`src/rtl/skid_buffer_pkg.sv`:
```
// skid_buffer_pkg: shared state encoding and depth for the skid buffer slice
package skid_buffer_pkg;
    typedef enum logic [1:0] {EMPTY, ONE, FULL} state_t;
    localparam int DEPTH = 2;
endpackage

```
`src/rtl/skid_buffer_if.sv`:
```
// skid_buffer_if: producer/consumer valid-ready handshake bundle around the skid buffer
interface skid_buffer_if #(parameter int WIDTH = 8);
    logic             in_valid;
    logic             in_ready;
    logic [WIDTH-1:0] in_data;
    logic             out_valid;
    logic             out_ready;
    logic [WIDTH-1:0] out_data;
    modport master (output in_valid, in_data, out_ready, input in_ready, out_valid, out_data);
    modport slave (input in_valid, in_data, out_ready, output in_ready, out_valid, out_data);
endinterface

```
`src/rtl/skid_buffer_en_reg.sv`:
```
// skid_buffer_en_reg: enable-controlled data register with async active-high reset to zero
module skid_buffer_en_reg #(parameter int WIDTH = 8) (
    input  logic             clk,
    input  logic             rst,
    input  logic             en_i,
    input  logic [WIDTH-1:0] d_i,
    output logic [WIDTH-1:0] q_o
);
    logic [WIDTH-1:0] data_q;
    always_ff @(posedge clk or posedge rst)
        if (rst) data_q <= '0;
        else if (en_i) data_q <= d_i;
    assign q_o = data_q;
endmodule

```
`src/rtl/skid_buffer.sv`:
```
// skid_buffer: two-entry valid/ready slice with registered ready/valid and full throughput
module skid_buffer
    import skid_buffer_pkg::*;
#(parameter int WIDTH = 8) (
    input logic          clk,
    input logic          rst,
    skid_buffer_if.slave bus
);
    state_t           state_q, state_d;
    logic             in_ready_q;
    logic             in_xfer, out_xfer, load_main, load_skid, sel_skid;
    logic [WIDTH-1:0] skid_data;
    assign in_xfer  = bus.in_valid & in_ready_q;
    assign out_xfer = bus.out_valid & bus.out_ready;
    always_comb begin
        state_d   = state_q;
        load_main = 1'b0;
        load_skid = 1'b0;
        sel_skid  = 1'b0;
        case (state_q)
            EMPTY: begin
                load_main = in_xfer;
                state_d   = in_xfer ? ONE : EMPTY;
            end
            ONE: begin
                load_main = in_xfer & out_xfer;
                load_skid = in_xfer & ~out_xfer;
                state_d   = (in_xfer & ~out_xfer) ? FULL : (out_xfer & ~in_xfer) ? EMPTY : ONE;
            end
            FULL: begin
                load_main = out_xfer;
                sel_skid  = 1'b1;
                state_d   = out_xfer ? ONE : FULL;
            end
            default: state_d = EMPTY;
        endcase
    end
    // ready is registered from next state so out_ready never reaches in_ready combinationally
    always_ff @(posedge clk or posedge rst)
        if (rst) begin
            state_q    <= EMPTY;
            in_ready_q <= 1'b0;
        end else begin
            state_q    <= state_d;
            in_ready_q <= state_d != FULL;
        end
    assign bus.in_ready  = in_ready_q;
    assign bus.out_valid = state_q != EMPTY;
    skid_buffer_en_reg #(.WIDTH(WIDTH)) u_main (
        .clk  (clk),
        .rst  (rst),
        .en_i (load_main),
        .d_i  (sel_skid ? skid_data : bus.in_data),
        .q_o  (bus.out_data)
    );
    skid_buffer_en_reg #(.WIDTH(WIDTH)) u_skid (
        .clk  (clk),
        .rst  (rst),
        .en_i (load_skid),
        .d_i  (bus.in_data),
        .q_o  (skid_data)
    );
endmodule

```
`src/flat_wrapper.sv`:
```
// flat-port wrapper written by rule: the top's interface ports become plain ports
module skid_buffer_flat import skid_buffer_pkg::*;
#(parameter int WIDTH = 8)
  (clk, rst, bus_in_valid, bus_in_data, bus_out_ready, bus_in_ready, bus_out_valid, bus_out_data);
  skid_buffer_if #(.WIDTH(WIDTH)) bus_i ();
  input logic clk;
  input logic rst;
  input wire logic [$bits(bus_i.in_valid)-1:0] bus_in_valid;
  input wire logic [$bits(bus_i.in_data)-1:0] bus_in_data;
  input wire logic [$bits(bus_i.out_ready)-1:0] bus_out_ready;
  output wire logic [$bits(bus_i.in_ready)-1:0] bus_in_ready;
  output wire logic [$bits(bus_i.out_valid)-1:0] bus_out_valid;
  output wire logic [$bits(bus_i.out_data)-1:0] bus_out_data;
  assign bus_i.in_valid = bus_in_valid;
  assign bus_i.in_data = bus_in_data;
  assign bus_i.out_ready = bus_out_ready;
  assign bus_in_ready = bus_i.in_ready;
  assign bus_out_valid = bus_i.out_valid;
  assign bus_out_data = bus_i.out_data;
  skid_buffer #(.WIDTH(WIDTH)) u_core (.clk(clk), .rst(rst), .bus(bus_i));
endmodule
```
`config.mk`:
```
export PLATFORM = asap7
export DESIGN_NAME = skid_buffer_flat
export DESIGN_NICKNAME = d
export VERILOG_FILES = /design/src/rtl/skid_buffer_pkg.sv /design/src/rtl/skid_buffer_if.sv /design/src/rtl/skid_buffer_en_reg.sv /design/src/rtl/skid_buffer.sv /design/src/flat_wrapper.sv
export SDC_FILE = /design/constraint.sdc
export NUM_CORES = 1
export LEC_CHECK = 0
export ABC_AREA = 1
export ABC_CLOCK_PERIOD_IN_PS = 210
export BUFFER_PORTS_ARGS = -buffer_cell BUFx4_ASAP7_75t_R
export CORE_ASPECT_RATIO = 1.1
export CORE_UTILIZATION = 31
export CORNER = TC
export CTS_CLUSTER_SIZE = 40
export DETAILED_ROUTE_END_ITERATION = 7
export GPL_TIMING_DRIVEN = 0
export HOLD_SLACK_MARGIN = 6.0
export MAX_ROUTING_LAYER = M5
export PLACE_DENSITY_LB_ADDON = 0.12
export SLEW_MARGIN = 20
export SYNTH_ARGS = -nofsm -noshare
export SYNTH_HDL_FRONTEND = slang
export SYNTH_SLANG_ARGS = --single-unit
export TNS_END_PERCENT = 20
```
`constraint.sdc`:
```
# times in ps, capacitances in fF
create_clock -name clk -period 210 [get_ports clk]
set_clock_uncertainty 15 [all_clocks]
set_input_delay 42 -clock clk [delete_from_list [all_inputs] [get_ports clk]]
set_output_delay 42 -clock clk [all_outputs]
set_load 1 [all_outputs]
```
==> results of run 1 <==
[final cells by class]
type	count	area [um2]	share of cell area [%]
multi-input cells	76	8.70	34.3
flip-flops and latches	19	7.20	28.3
repair buffers	39	4.14	16.3
well taps	58	1.69	6.66
inverters	26	1.47	5.79
plain buffers	5	1.08	4.25
tie cells	19	0.831	3.27
clock buffers	4	0.292	1.15
[cells by family (layout without fill, tap and decap cells)]
logic type | Yosys count | in the layout | share of synthesized area (%)
flops | 19 | 19 | 39.6
simple gates | 40 | 40 | 23.8
other cells | 1 | 19 | 0.241
compound gates | 36 | 36 | 23.1
buf+inv | 31 | 74 | 13.2
[per-stage QoR]
stage                     cell area [um2]  hold slack [ps]  setup slack, ps  TNS [ps]  util (%)
final                                25.4             8.86            -23.1      -412      44.9
after global routing                 25.4             6.47            -30.4      -543      44.9
after CTS                            24.8             6.42            -25.5      -422      43.8
after detailed placement             22.8             51.8            -40.3      -576      40.3
after global placement               22.8             51.6            -39.9      -577      40.3
after floorplan                      19.0             36.7            -22.4      -323         -
[synthesized netlist by cell type]
| library cell | count |
|---|---|
| TIEHIx1_ASAP7_75t_R | 1 |
| INVx1_ASAP7_75t_R | 20 |
| INVx4_ASAP7_75t_R | 1 |
| NAND2x1_ASAP7_75t_R | 27 |
| BUFx6f_ASAP7_75t_R | 2 |
| AOI22x1_ASAP7_75t_R | 1 |
| AOI21x1_ASAP7_75t_R | 2 |
| OAI21x1_ASAP7_75t_R | 32 |
| AND3x4_ASAP7_75t_R | 1 |
| INVx3_ASAP7_75t_R | 1 |
| AND2x2_ASAP7_75t_R | 1 |
| NOR2x1_ASAP7_75t_R | 1 |
| INVx2_ASAP7_75t_R | 3 |
| DFFASRHQNx1_ASAP7_75t_R | 19 |
| NOR2x2_ASAP7_75t_R | 1 |
| NAND3x1_ASAP7_75t_R | 9 |
| AO21x1_ASAP7_75t_R | 1 |
| INVx5_ASAP7_75t_R | 1 |
| BUFx12f_ASAP7_75t_R | 3 |
[final timing paths]
path,end,cells past startpoint,start
max,u_core.u_main.q_o[4]$_DFFE_PP0P_,8,u_core.state_q[1]$_DFF_PP0_
min,u_core.u_skid.q_o[3]$_DFFE_PP0P_,3,bus_in_data[3]
max reg2reg,u_core.u_main.q_o[4]$_DFFE_PP0P_,8,u_core.state_q[1]$_DFF_PP0_
min reg2reg,u_core.u_main.q_o[6]$_DFFE_PP0P_,3,u_core.u_main.q_o[6]$_DFFE_PP0P_
max in group asynchronous,u_core.u_skid.q_o[5]$_DFFE_PP0P_,2,rst
min in group asynchronous,u_core.u_skid.q_o[7]$_DFFE_PP0P_,2,rst
[power by group]
group          switching [W]  internal (W)   total, W  leakage [nW]
Sequential         0.0000273      0.000170   0.000197          3.22
Combinational       0.000218      0.000189   0.000407          15.5
Clock              0.0000330     0.0000195  0.0000525         0.273
Total               0.000279      0.000378   0.000657          19.0
[placed cells by master, fill, tap and decap left out]
master,count
BUFx4_ASAP7_75t_R,11
BUFx4f_ASAP7_75t_R,9
BUFx2_ASAP7_75t_R,7
INVx4_ASAP7_75t_R,1
INVx1_ASAP7_75t_R,12
AOI21x1_ASAP7_75t_R,2
BUFx6f_ASAP7_75t_R,8
AND2x2_ASAP7_75t_R,1
BUFx12f_ASAP7_75t_R,3
NAND2x2_ASAP7_75t_R,2
INVx3_ASAP7_75t_R,1
DFFASRHQNx1_ASAP7_75t_R,19
AND3x4_ASAP7_75t_R,1
NAND3x1_ASAP7_75t_R,9
TIEHIx1_ASAP7_75t_R,19
NAND2x1_ASAP7_75t_R,25
AOI22x1_ASAP7_75t_R,1
INVx2_ASAP7_75t_R,10
AO21x1_ASAP7_75t_R,1
INVx5_ASAP7_75t_R,2
OAI21x1_ASAP7_75t_R,32
NOR2x2_ASAP7_75t_R,2
BUFx3_ASAP7_75t_R,10
[registers in the layout, summed over array words and instances, names as in the netlist]
signal	cells
u_core.bus.in_ready	1
u_core.state_q	2
u_core.u_skid.q_o	8
u_core.u_main.q_o	8
[per-layer routing]
layer,share of wire [%],GRT usage (%)
M7,0,-
M6,0,-
M5,2.4,1.61
M4,5.3,1.18
M3,50,9.93
M2,41,11.2
[worst reg2reg max path: stages, from the launching register on]
cell,delay [ps]
DFFASRHQNx1_ASAP7_75t_R,65
BUFx6f_ASAP7_75t_R,24
BUFx3_ASAP7_75t_R,21
NOR2x2_ASAP7_75t_R,15
INVx5_ASAP7_75t_R,10
AOI21x1_ASAP7_75t_R,18
BUFx6f_ASAP7_75t_R,24
NAND2x1_ASAP7_75t_R,11
NAND2x1_ASAP7_75t_R,14
[repair_timing]
| action | in CTS | in global routing |
|---|---|---|
| cloned | 2 | 0 |
| endpoints found under the setup margin | 25 | 27 |
| hold endpoints to repair | 0 | 3 |
| resized for setup | 15 | 14 |
| pin swaps | 12 | 5 |
| setup buffers | 12 | 1 |
| hold buffers | 0 | 3 |
==> report_table.html, run 1 <==
<table>
<tr><th>Metric</th><th>Value</th></tr>
<tr><th colspan="2">Timing</th></tr>
<tr><td>Ratio of final minimum period to clock period</td><td>111%</td></tr>
<tr><td>Number of endpoints failing setup at the final stage</td><td>20</td></tr>
<tr><td>Final Hold Vio Count</td><td>0</td></tr>
<tr><td>Number of pins with negative max-slew slack in the final report</td><td>0</td></tr>
<tr><td>Transition at the pin with the smallest max-transition slack</td><td>171 ps</td></tr>
<tr><td>Fin worst setup slack</td><td>-23.1 ps</td></tr>
<tr><td>Unrepaired setup endpoints after global routing</td><td>yes</td></tr>
<tr><td>Slew headroom</td><td>46.5%</td></tr>
<tr><td>F_max</td><td>4.29 GHz</td></tr>
<tr><td>Time the final worst path needs with I/O delays and setup</td><td>approximately 230 ps</td></tr>
<tr><th colspan="2">Critical path</th></tr>
<tr><td>Kind of critical path</td><td>flop to flop</td></tr>
<tr><td>Setup slack of the most critical reg-to-reg path</td><td>-23 ps</td></tr>
<tr><td>Critical path launch point type</td><td>flop</td></tr>
<tr><td>Crit path max-delay family</td><td>buffers and inverters</td></tr>
<tr><td>Crit path capture type</td><td>flop</td></tr>
<tr><td>CP Data Required Time</td><td>~220 ps</td></tr>
<tr><td>Sum of buffers and inverters on the critical path</td><td>4</td></tr>
<tr><td>Slowest cell on crit path</td><td>DFFASRHQNx1_ASAP7_75t_R</td></tr>
<tr><td>Critical-path cell list</td><td>BUFx6f &gt; BUFx3 &gt; NOR2x2 &gt; INVx5 &gt; AOI21x1 &gt; BUFx6f &gt; NAND2x1 &gt; NAND2x1</td></tr>
<tr><td>Longest individual stage delay on the worst path</td><td>between 60 and 70 ps</td></tr>
<tr><td>Top fanout value on the critical path</td><td>5</td></tr>
<tr><td>Worst EP arrival</td><td>247 ps</td></tr>
<tr><th colspan="2">Synth</th></tr>
<tr><td>Share of the synthesized area in the top cell type</td><td>39.6%</td></tr>
<tr><td>Number of distinct library cell variants in the gate-level netlist after synthesis</td><td>19</td></tr>
<tr><td>YS warnings</td><td>1</td></tr>
<tr><td>Number of cells produced by synthesis</td><td>127</td></tr>
<tr><td>Sequential cell area fraction in the yosys report</td><td>39.6%</td></tr>
<tr><td>Flop and latch count out of synthesis</td><td>19</td></tr>
<tr><td>Mean area per synthesized cell</td><td>about 0.14 um2</td></tr>
<tr><td>Post-synth top area cell</td><td>DFFASRHQNx1_ASAP7_75t_R</td></tr>
<tr><td>Total standard cell area after synthesis</td><td>18.2 um2</td></tr>
<tr><td>Largest cells by area after synthesis</td><td>DFFASRHQNx1_ASAP7_75t_R (40%), OAI21x1_ASAP7_75t_R (21%), NAND2x1_ASAP7_75t_R (13%)</td></tr>
<tr><th colspan="2">Clock network</th></tr>
<tr><td>TritonCTS clock tree</td><td>built</td></tr>
<tr><td>Number of clock sinks</td><td>19</td></tr>
<tr><td>Number of buffers between clock root and the deepest sink</td><td>2</td></tr>
<tr><td>Clock H-tree levels</td><td>1</td></tr>
<tr><td>Number of CTS-inserted buffers</td><td>3</td></tr>
<tr><td>Insertion delay to the later sink of the worst-skew pair</td><td>46 ps</td></tr>
<tr><td>CTS clk-pin slew, worst paths</td><td>approximately 32 ps</td></tr>
<tr><td>CTS root buffer</td><td>BUFx2_ASAP7_75t_R</td></tr>
<tr><th colspan="2">Floorplan</th></tr>
<tr><td>IO Pins</td><td>22</td></tr>
<tr><td>Full die area</td><td>93.2 um2</td></tr>
<tr><td>Die extent in y</td><td>approximately 10 um</td></tr>
<tr><td>Placeable core region</td><td>roughly 57 um2</td></tr>
<tr><td>Number of standard-cell rows in the floorplan</td><td>29</td></tr>
<tr><td>Starting density of the core</td><td>between 30 and 40%</td></tr>
<tr><td>Die width</td><td>9.30 um</td></tr>
<tr><th colspan="2">Placed design</th></tr>
<tr><td>Final weighted congestion in routability-driven placement</td><td>between 0.5 and 0.6</td></tr>
<tr><td>Number of buffer cells added on primary ports</td><td>21</td></tr>
<tr><td>Total instance count after detailed placement</td><td>224</td></tr>
<tr><td>Final HPWL DP</td><td>238 um</td></tr>
<tr><th colspan="2">Run</th></tr>
<tr><td>Max-cap check violation count</td><td>0</td></tr>
<tr><th colspan="2">Pwr</th></tr>
<tr><td>Overall power consumption</td><td>0.000657 W</td></tr>
<tr><td>Maximum ir drop on the vdd rail</td><td>4.21 mV</td></tr>
<tr><td>Leakage power</td><td>19.0 nW</td></tr>
<tr><td>Power density of the placed cells</td><td>25900 nW/um2</td></tr>
<tr><th colspan="2">Detailed routing</th></tr>
<tr><td>DR WL M3</td><td>about 170 um</td></tr>
<tr><td>Count of routing violations after the opening detailed-route iteration</td><td>8</td></tr>
<tr><td>M4 wire length</td><td>roughly 18 um</td></tr>
<tr><td>Routed wire per std cell</td><td>about 1.4 um</td></tr>
<tr><td>Mean number of vias per cell</td><td>a little over 5</td></tr>
<tr><td>Final antenna-violating net count</td><td>0</td></tr>
<tr><td>Router iterations before antenna repair</td><td>2</td></tr>
<tr><td>Total number of vias</td><td>1243</td></tr>
<tr><td>Number of DRC violations after detailed routing</td><td>0</td></tr>
<tr><td>Total Routed Length</td><td>338 um</td></tr>
<tr><td>Wire length on M2</td><td>140 um</td></tr>
<tr><th colspan="2">GRT</th></tr>
<tr><td>Total global routing track utilization</td><td>under 10%</td></tr>
<tr><td>Vias in the first global route</td><td>1203</td></tr>
<tr><td>First-pass GRT wire length</td><td>~580 um</td></tr>
<tr><td>Largest net degree at the start of global routing</td><td>20</td></tr>
<tr><td>GRT Residual Overflow</td><td>0</td></tr>
<tr><th colspan="2">Status</th></tr>
<tr><td>Outcome</td><td>finished, violations left</td></tr>
<tr><td>Failing checks</td><td>negative setup slack</td></tr>
<tr><th colspan="2">Layout</th></tr>
<tr><td>Fin cells</td><td>approximately 250</td></tr>
<tr><td>Area Overhead vs Synth</td><td>39.9%</td></tr>
<tr><td>Ant. Diodes</td><td>0</td></tr>
<tr><td>Number of nets in the finished design</td><td>201</td></tr>
<tr><td>Fill cells</td><td>between 200 and 300</td></tr>
<tr><td>Proportion of layout cells with a drive suffix above 1</td><td>36.2%</td></tr>
<tr><th colspan="2">Hold path</th></tr>
<tr><td>Hold WC Path Type</td><td>input port to flop</td></tr>
</table>
Note: power is estimated with default switching activity, not from simulation.
==> inputs of run 2 (changes only) <==
CORE_UTILIZATION = 45   (was 31)
==> run 2 against run 1 <==
  * The flow still finishes with violations (negative setup slack)
  * Core utilization is 21 points higher
  * Global-route usage rose by 1.5 points
  * Wire length fell by 7.7%
  * Cell count fell by 2.8%
  * Critical path depth down 4
  * Clock power grew 32%
  * Sequential share of layout area down 0.19 points
  * Sequential cell count stayed put
  * Non-clock buffer count up 3
  * Count of clock-buffer cells in the layout unchanged
  * Critical path type is now flop to output port
  * Largest cell class unchanged
==> report_table.html, run 2 (synthesized netlist as in run 1, its figures left out) <==
<table>
<tr><th>Metric</th><th>Value</th></tr>
<tr><th colspan="2">Clock network</th></tr>
<tr><td>Number of buffers between clock root and the deepest sink</td><td>2 (unchanged)</td></tr>
<tr><td>Insertion delay to the later sink of the worst-skew pair</td><td>46 ps (about the same)</td></tr>
<tr><td>CTS root buffer</td><td>BUFx2_ASAP7_75t_R</td></tr>
<tr><td>Number of CTS-inserted buffers</td><td>3 (unchanged)</td></tr>
<tr><td>CTS clk-pin slew, worst paths</td><td>33 ps (about the same)</td></tr>
<tr><td>Number of clock sinks</td><td>19 (unchanged)</td></tr>
<tr><td>TritonCTS clock tree</td><td>built</td></tr>
<tr><td>Clock H-tree levels</td><td>1 (unchanged)</td></tr>
<tr><th colspan="2">Timing</th></tr>
<tr><td>Number of pins with negative max-slew slack in the final report</td><td>0 (unchanged)</td></tr>
<tr><td>Unrepaired setup endpoints after global routing</td><td>yes</td></tr>
<tr><td>Fin worst setup slack</td><td>-29.7 ps (-6.59 ps)</td></tr>
<tr><td>Time the final worst path needs with I/O delays and setup</td><td>240 ps (+6.59 ps)</td></tr>
<tr><td>Transition at the pin with the smallest max-transition slack</td><td>165 ps (-6.46 ps)</td></tr>
<tr><td>Slew headroom</td><td>48.5% (+2.0 points)</td></tr>
<tr><td>Setup TNS</td><td>-438 ps (-25.3 ps)</td></tr>
<tr><td>Number of endpoints failing setup at the final stage</td><td>20 (unchanged)</td></tr>
<tr><td>F_max</td><td>4.17 GHz (-2.7%)</td></tr>
<tr><td>Ratio of final minimum period to clock period</td><td>114% (+3.1 points)</td></tr>
<tr><td>Final Hold Vio Count</td><td>0 (unchanged)</td></tr>
<tr><th colspan="2">Critical path</th></tr>
<tr><td>Crit path capture type</td><td>output port</td></tr>
<tr><td>Top fanout value on the critical path</td><td>4 (-1)</td></tr>
<tr><td>CP Data Required Time</td><td>153 ps (-71 ps)</td></tr>
<tr><td>Kind of critical path</td><td>flop to output port</td></tr>
<tr><td>Critical path launch point type</td><td>flop</td></tr>
<tr><td>Worst EP arrival</td><td>183 ps (-65 ps)</td></tr>
<tr><th colspan="2">Status</th></tr>
<tr><td>Failing checks</td><td>negative setup slack</td></tr>
<tr><td>Outcome</td><td>finished, violations left</td></tr>
<tr><th colspan="2">Pwr</th></tr>
<tr><td>Power density of the placed cells</td><td>26600 nW/um2 (+2.8%)</td></tr>
<tr><td>Switching share of total power</td><td>41.4% (-0.99 points)</td></tr>
<tr><td>Leakage power</td><td>19.4 nW (+1.7%)</td></tr>
<tr><td>Maximum ir drop on the vdd rail</td><td>5.19 mV (+23%)</td></tr>
<tr><td>Flop pwr share</td><td>29.1% (-0.9 points)</td></tr>
<tr><td>Overall power consumption</td><td>0.000680 W (+3.5%)</td></tr>
<tr><td>Clock share of power</td><td>10.2% (+2.2 points)</td></tr>
<tr><td>Internal</td><td>0.000398 W (+5.3%)</td></tr>
<tr><td>Switching component of the power</td><td>0.000282 W (+1.1%)</td></tr>
<tr><td>Logic pwr share</td><td>60.7% (-1.3 points)</td></tr>
<tr><th colspan="2">Layout</th></tr>
<tr><td>Number of nets in the finished design</td><td>204 (+1.5%)</td></tr>
<tr><td>Commonest non-fill, non-tap cell in the layout</td><td>OAI21x1_ASAP7_75t_R</td></tr>
<tr><td>Fill cells</td><td>225 (-25%)</td></tr>
<tr><td>Ant. Diodes</td><td>0 (unchanged)</td></tr>
<tr><td>Most frequent cells in the layout</td><td>OAI21x1_ASAP7_75t_R (32), NAND2x1_ASAP7_75t_R (22), DFFASRHQNx1_ASAP7_75t_R (19), TIEHIx1_ASAP7_75t_R (19), INVx1_ASAP7_75t_R (12)</td></tr>
<tr><td>Area Overhead vs Synth</td><td>40.8%</td></tr>
<tr><td>Utilization after layout</td><td>65.9% (+21 points)</td></tr>
<tr><td>Proportion of layout cells with a drive suffix above 1</td><td>38.7% (+2.6 points)</td></tr>
<tr><th colspan="2">GRT</th></tr>
<tr><td>Total global routing track utilization</td><td>7.90% (+1.5 points)</td></tr>
<tr><td>GRT Residual Overflow</td><td>0 (unchanged)</td></tr>
<tr><td>Largest net degree at the start of global routing</td><td>20 (unchanged)</td></tr>
<tr><td>Vias in the first global route</td><td>1181 (-1.8%)</td></tr>
<tr><td>First-pass GRT wire length</td><td>539 um (-6.9%)</td></tr>
<tr><th colspan="2">Detailed routing</th></tr>
<tr><td>Count of routing violations after the opening detailed-route iteration</td><td>9 (+1)</td></tr>
<tr><td>Final antenna-violating net count</td><td>0 (unchanged)</td></tr>
<tr><td>DR WL M3</td><td>162 um (-4.7%)</td></tr>
<tr><td>Routed wire per std cell</td><td>1.31 um (-5.0%)</td></tr>
<tr><td>Router iterations before antenna repair</td><td>3 (+1)</td></tr>
<tr><td>Number of DRC violations after detailed routing</td><td>0 (unchanged)</td></tr>
<tr><td>Total Routed Length</td><td>312 um (-7.7%)</td></tr>
<tr><td>Wire length on M2</td><td>119 um (-15%)</td></tr>
<tr><td>Total number of vias</td><td>1253 (+0.80%)</td></tr>
<tr><td>Mean number of vias per cell</td><td>5.24 (+3.8%)</td></tr>
<tr><td>M4 wire length</td><td>15 um (-17%)</td></tr>
<tr><th colspan="2">Placed design</th></tr>
<tr><td>Final weighted congestion in routability-driven placement</td><td>0.489 (-7.8%)</td></tr>
<tr><td>Number of buffer cells added on primary ports</td><td>21 (unchanged)</td></tr>
<tr><td>Final HPWL DP</td><td>223 um (-6.1%)</td></tr>
<tr><th colspan="2">Floorplan</th></tr>
<tr><td>Full die area</td><td>69.8 um2 (-25%)</td></tr>
<tr><td>Number of standard-cell rows in the floorplan</td><td>24 (-17%)</td></tr>
<tr><td>Die extent in y</td><td>8.66 um (-14%)</td></tr>
<tr><td>Die width</td><td>8.06 um (-13%)</td></tr>
<tr><td>IO Pins</td><td>22 (unchanged)</td></tr>
<tr><td>Starting density of the core</td><td>46.8% (+15 points)</td></tr>
<tr><td>Placeable core region</td><td>38.8 um2 (-31%)</td></tr>
<tr><th colspan="2">Hold path</th></tr>
<tr><td>Hold WC Path Type</td><td>input port to flop</td></tr>
<tr><th colspan="2">Run</th></tr>
<tr><td>Max-cap check violation count</td><td>0 (unchanged)</td></tr>
</table>
## run 2: cell types whose count changed in the layout (fill, tap and decap cells not counted), moves of 2 or more
cell	change
BUFx2_ASAP7_75t_R	+3
NAND2x1_ASAP7_75t_R	-3
NAND2x2_ASAP7_75t_R	+3
BUFx4f_ASAP7_75t_R	-2
## run 2: final cells by class
type                       count  area (um2)  area share (%)
buffer                         5        1.08            4.22
clock buffer                   4       0.423            1.65
inverter                      26        1.43            5.58
multi-input combinational     76        8.88            34.7
sequential                    19        7.20            28.1
tap                           48        1.40            5.47
tie                           19       0.831            3.25
timing repair buffer          42        4.34            17.0
## run 2: routing by layer
layer	global-route usage, %	part of all wire (%)	up-vias
M3	12.5	52	46
M2	13.1	38	687
M4	1.57	4.8	16
M6	-	0	0
M5	2.27	4.2	0
M7	-	0	-
M1	-	-	504
## run 2: worst max-delay path, stage by stage, from the launching register on
cell                     delay, ps
DFFASRHQNx1_ASAP7_75t_R         67
BUFx6f_ASAP7_75t_R              25
BUFx12f_ASAP7_75t_R             18
NAND2x2_ASAP7_75t_R             10
BUFx6f_ASAP7_75t_R              16
## run 2: what timing repair did
item / CTS / global route
setup buffers: 13 / 1
endpoints found under the hold margin: 4 / 3
hold buffers: 4 / 3
resized for setup: 16 / 11
setup endpoints to repair: 29 / 26
pin swaps: 7 / 3
## run 2: power groups by stage
| stage | clock network, W | registers, W | logic, W |
|---|---|---|---|
| 2_1_floorplan | 0 | 0.000200 | 0.000261 |
| 6_report | 0.0000691 | 0.000198 | 0.000413 |
| 3_5_place_dp | 0 | 0.000203 | 0.000334 |
| 4_1_cts | 0.0000707 | 0.000195 | 0.000401 |
| 5_1_grt | 0.0000732 | 0.000200 | 0.000435 |
| 3_3_place_gp | 0 | 0.000202 | 0.000332 |
## run 2: metrics by stage
stage	std cells	worst slack (ps)	instance area [um2]	hold WS (ps)
after floorplan	145	-22.4	19.0	36.7
after global placement	214	-36.7	22.6	51.3
after detailed placement	214	-38.9	22.6	51.9
after CTS	235	-32.2	25.0	6.03
after global routing	239	-37.0	25.6	6.20
final	239	-29.7	25.6	8.46
## run 2: final timing paths
kind / end / start / depth (start not counted) / slack (ps)
setup / recovery: bus_out_valid / u_core.state_q[1]$_DFF_PP0_ / 4 / -30
hold / removal: u_core.u_skid.q_o[5]$_DFFE_PP0P_ / bus_in_data[5] / 3 / 8
setup reg to reg: u_core.u_main.q_o[4]$_DFFE_PP0P_ / u_core.state_q[1]$_DFF_PP0_ / 8 / -28
hold reg to reg: u_core.u_main.q_o[2]$_DFFE_PP0P_ / u_core.u_main.q_o[2]$_DFFE_PP0P_ / 3 / 49
max in group asynchronous: u_core.u_skid.q_o[0]$_DFFE_PP0P_ / rst / 2 / 126
min in group asynchronous: u_core.u_main.q_o[6]$_DFFE_PP0P_ / rst / 2 / 24
==> inputs of run 3 (changes only) <==
CORE_UTILIZATION = 30   (was 45)
GPL_TIMING_DRIVEN = default   (was 0)
==> run 3 against run 2 <==
  * Power is 3.3% lower
  * Non-clock buffer count decreased by 1
  * Register-to-register slack better by 10 ps
  * Sequential power barely moved
  * Sequential cell count unchanged
  * First-iteration DRC count did not move
  * Clock power shrank 19%
  * Largest cell class unchanged
  * Maximum frequency down 0.12%
  * Core utilization down 22 points
  * The flow still finishes with violations (negative setup slack)
  * Critical path depth is the same
  * Cell count rose by 3.8%
  * Critical path type unchanged
  * Design area shrank 0.57%
  * Highest routed layer unchanged
==> report_table.html, run 3 (synthesized netlist as in run 1, its figures left out) <==
<table>
<tr><th>Metric</th><th>Value</th></tr>
<tr><th colspan="2">Layout</th></tr>
<tr><td>Ant. Diodes</td><td>0 (unchanged)</td></tr>
<tr><td>Utilization after layout</td><td>44.2% (-22 points)</td></tr>
<tr><td>Commonest non-fill, non-tap cell in the layout</td><td>OAI21x1_ASAP7_75t_R</td></tr>
<tr><td>Number of nets in the finished design</td><td>203 (-0.49%)</td></tr>
<tr><td>Area Overhead vs Synth</td><td>40.0%</td></tr>
<tr><td>Most frequent cells in the layout</td><td>OAI21x1_ASAP7_75t_R (32), NAND2x1_ASAP7_75t_R (24), DFFASRHQNx1_ASAP7_75t_R (19), TIEHIx1_ASAP7_75t_R (19), BUFx6f_ASAP7_75t_R (17)</td></tr>
<tr><td>Proportion of layout cells with a drive suffix above 1</td><td>37.4% (-1.4 points)</td></tr>
<tr><th colspan="2">Floorplan</th></tr>
<tr><td>Die width</td><td>9.42 um (+17%)</td></tr>
<tr><td>Full die area</td><td>95.7 um2 (+37%)</td></tr>
<tr><td>Die extent in y</td><td>10.2 um (+17%)</td></tr>
<tr><td>Number of standard-cell rows in the floorplan</td><td>29 (+21%)</td></tr>
<tr><td>Starting density of the core</td><td>31.6% (-15 points)</td></tr>
<tr><td>IO Pins</td><td>22 (unchanged)</td></tr>
<tr><td>Placeable core region</td><td>57.5 um2 (+48%)</td></tr>
<tr><th colspan="2">GRT</th></tr>
<tr><td>Total global routing track utilization</td><td>6.18% (-1.7 points)</td></tr>
<tr><td>GRT Residual Overflow</td><td>0 (unchanged)</td></tr>
<tr><td>Vias in the first global route</td><td>1235 (+4.6%)</td></tr>
<tr><td>Largest net degree at the start of global routing</td><td>20 (unchanged)</td></tr>
<tr><td>First-pass GRT wire length</td><td>564 um (+4.6%)</td></tr>
<tr><th colspan="2">Detailed routing</th></tr>
<tr><td>M4 wire length</td><td>14 um (-6.7%)</td></tr>
<tr><td>Final antenna-violating net count</td><td>0 (unchanged)</td></tr>
<tr><td>Mean number of vias per cell</td><td>4.90 (-6.6%)</td></tr>
<tr><td>Router iterations before antenna repair</td><td>2 (-1)</td></tr>
<tr><td>DR WL M3</td><td>159 um (-1.9%)</td></tr>
<tr><td>Wire length on M2</td><td>143 um (+20%)</td></tr>
<tr><td>Number of DRC violations after detailed routing</td><td>0 (unchanged)</td></tr>
<tr><td>Total number of vias</td><td>1214 (-3.1%)</td></tr>
<tr><td>Count of routing violations after the opening detailed-route iteration</td><td>9 (unchanged)</td></tr>
<tr><td>Total Routed Length</td><td>329 um (+5.4%)</td></tr>
<tr><td>Routed wire per std cell</td><td>1.33 um (+1.6%)</td></tr>
<tr><th colspan="2">Clock network</th></tr>
<tr><td>CTS clk-pin slew, worst paths</td><td>36 ps (+3 ps)</td></tr>
<tr><td>Number of buffers between clock root and the deepest sink</td><td>2 (unchanged)</td></tr>
<tr><td>TritonCTS clock tree</td><td>built</td></tr>
<tr><td>Insertion delay to the later sink of the worst-skew pair</td><td>47 ps (about the same)</td></tr>
<tr><td>Clock H-tree levels</td><td>1 (unchanged)</td></tr>
<tr><td>Number of clock sinks</td><td>19 (unchanged)</td></tr>
<tr><td>Number of CTS-inserted buffers</td><td>3 (unchanged)</td></tr>
<tr><td>CTS root buffer</td><td>BUFx2_ASAP7_75t_R</td></tr>
<tr><th colspan="2">Hold path</th></tr>
<tr><td>Hold WC Path Type</td><td>input port to flop</td></tr>
<tr><th colspan="2">Critical path</th></tr>
<tr><td>Cell occurring most often along the worst timing path</td><td>BUFx6f_ASAP7_75t_R</td></tr>
<tr><td>Top fanout value on the critical path</td><td>2 (-2)</td></tr>
<tr><td>Slowest cell on crit path</td><td>DFFASRHQNx1_ASAP7_75t_R</td></tr>
<tr><td>Critical-path cell list</td><td>BUFx3 &gt; BUFx6f &gt; NAND2x2 &gt; BUFx6f</td></tr>
<tr><td>Kind of critical path</td><td>flop to output port</td></tr>
<tr><td>CP Data Required Time</td><td>153 ps (about the same)</td></tr>
<tr><td>Crit path capture type</td><td>output port</td></tr>
<tr><td>Critical path launch point type</td><td>flop</td></tr>
<tr><td>Worst EP arrival</td><td>183 ps (about the same)</td></tr>
<tr><td>Longest individual stage delay on the worst path</td><td>68 ps (about the same)</td></tr>
<tr><th colspan="2">Pwr</th></tr>
<tr><td>Overall power consumption</td><td>0.000657 W (-3.3%)</td></tr>
<tr><td>Power density of the placed cells</td><td>25800 nW/um2 (-2.8%)</td></tr>
<tr><td>Leakage power</td><td>18.4 nW (-5.1%)</td></tr>
<tr><td>Maximum ir drop on the vdd rail</td><td>5.21 mV (+0.31%)</td></tr>
<tr><th colspan="2">Timing</th></tr>
<tr><td>Number of endpoints failing setup at the final stage</td><td>17 (-15%)</td></tr>
<tr><td>Ratio of final minimum period to clock period</td><td>114% (+0.14 points)</td></tr>
<tr><td>Slew headroom</td><td>80.8% (+32 points)</td></tr>
<tr><td>Worst Hold Slack</td><td>12.9 ps (+4.48 ps)</td></tr>
<tr><td>Final Hold Vio Count</td><td>0 (unchanged)</td></tr>
<tr><td>Unrepaired setup endpoints after global routing</td><td>yes</td></tr>
<tr><td>Time the final worst path needs with I/O delays and setup</td><td>240 ps (+0.285 ps)</td></tr>
<tr><td>Fin worst setup slack</td><td>-30.0 ps (-0.285 ps)</td></tr>
<tr><td>Number of pins with negative max-slew slack in the final report</td><td>0 (unchanged)</td></tr>
<tr><td>Transition at the pin with the smallest max-transition slack</td><td>61.3 ps (-103 ps)</td></tr>
<tr><td>Setup TNS</td><td>-172 ps (+266 ps)</td></tr>
<tr><td>F_max</td><td>4.17 GHz (-0.12%)</td></tr>
<tr><th colspan="2">Placed design</th></tr>
<tr><td>Final HPWL DP</td><td>253 um (+13%)</td></tr>
<tr><td>Number of buffer cells added on primary ports</td><td>21 (unchanged)</td></tr>
<tr><td>Final weighted congestion in routability-driven placement</td><td>0.533 (+9.1%)</td></tr>
<tr><th colspan="2">Run</th></tr>
<tr><td>Max-cap check violation count</td><td>0 (unchanged)</td></tr>
<tr><th colspan="2">Status</th></tr>
<tr><td>Outcome</td><td>finished, violations left</td></tr>
<tr><td>Failing checks</td><td>negative setup slack</td></tr>
</table>
==> run 3: cell count changes in the layout (fill, tap and decap cells not counted), sizes merged <==
cell  change
BUF       -2
INV       +1
==> run 3: power breakdown <==
| group | leakage, nW | switching [W] | total (W) | internal, W |
|---|---|---|---|---|
| sequential | 3.22 | 0.0000293 | 0.000199 | 0.000170 |
| combinational | 14.8 | 0.000214 | 0.000402 | 0.000189 |
| clock | 0.307 | 0.0000387 | 0.0000559 | 0.0000172 |
==> run 3: layout make-up <==
type | count | area [um2]
well taps | 58 | 1.69
flip-flops and latches | 19 | 7.20
fillers | 324 | 32.1
clock buffers | 3 | 0.219
clock inverters | 1 | 0.0875
multi-input cells | 76 | 8.70
repair buffers | 46 | 5.25
inverters | 26 | 1.46
tie cells | 19 | 0.831
==> run 3: layer usage <==
layer / vias up / GRT usage, % / share of wire [%]
M3: 41 / 9.36 / 48
M4: 15 / 1.38 / 4.3
M6: 0 / - / 0
M7: - / - / 0
M1: 502 / - / -
M5: 0 / 1.64 / 3.6
M2: 656 / 10.7 / 43
==> run 3: worst max-delay path, delay by kind of cell (launching register included) <==
| kind | cells | cell delay [ps] |
|---|---|---|
| flip-flops | 1 | 68 |
| buffers and inverters | 3 | 58 |
| AND/OR/NAND/NOR | 1 | 9 |
==> run 3: worst paths after layout <==
path                                                          to                        startpoint  cells past startpoint  slack, ps
worst min-delay path               u_core.bus.in_ready$_DFF_PP0_                     bus_out_ready                      3         13
max in group asynchronous       u_core.u_skid.q_o[4]$_DFFE_PP0P_                               rst                      4        135
worst max register to register  u_core.u_main.q_o[1]$_DFFE_PP0P_       u_core.state_q[0]$_DFF_PP0_                      7        -18
worst max-delay path                               bus_out_valid       u_core.state_q[0]$_DFF_PP0_                      4        -30
worst min register to register  u_core.u_main.q_o[7]$_DFFE_PP0P_  u_core.u_main.q_o[7]$_DFFE_PP0P_                      3         48
min in group asynchronous       u_core.u_main.q_o[2]$_DFFE_PP0P_                               rst                      4         23
==> run 3: per-stage QoR <==
stage | setup WS [ps] | std cells | area, um2
after CTS | -32.7 | 248 | 24.9
after global placement | -16.7 | 233 | 23.3
after global routing | -36.9 | 248 | 25.4
after floorplan | -22.4 | 145 | 19.0
final | -30.0 | 248 | 25.4
after detailed placement | -15.8 | 233 | 23.3
==> run 3: what timing repair did <==
action,CTS,global route
setup buffers,2,1
pin swaps,5,16
endpoints found under the setup margin,18,28
hold buffers,9,0
resized for setup,21,16
endpoints found under the hold margin,20,0
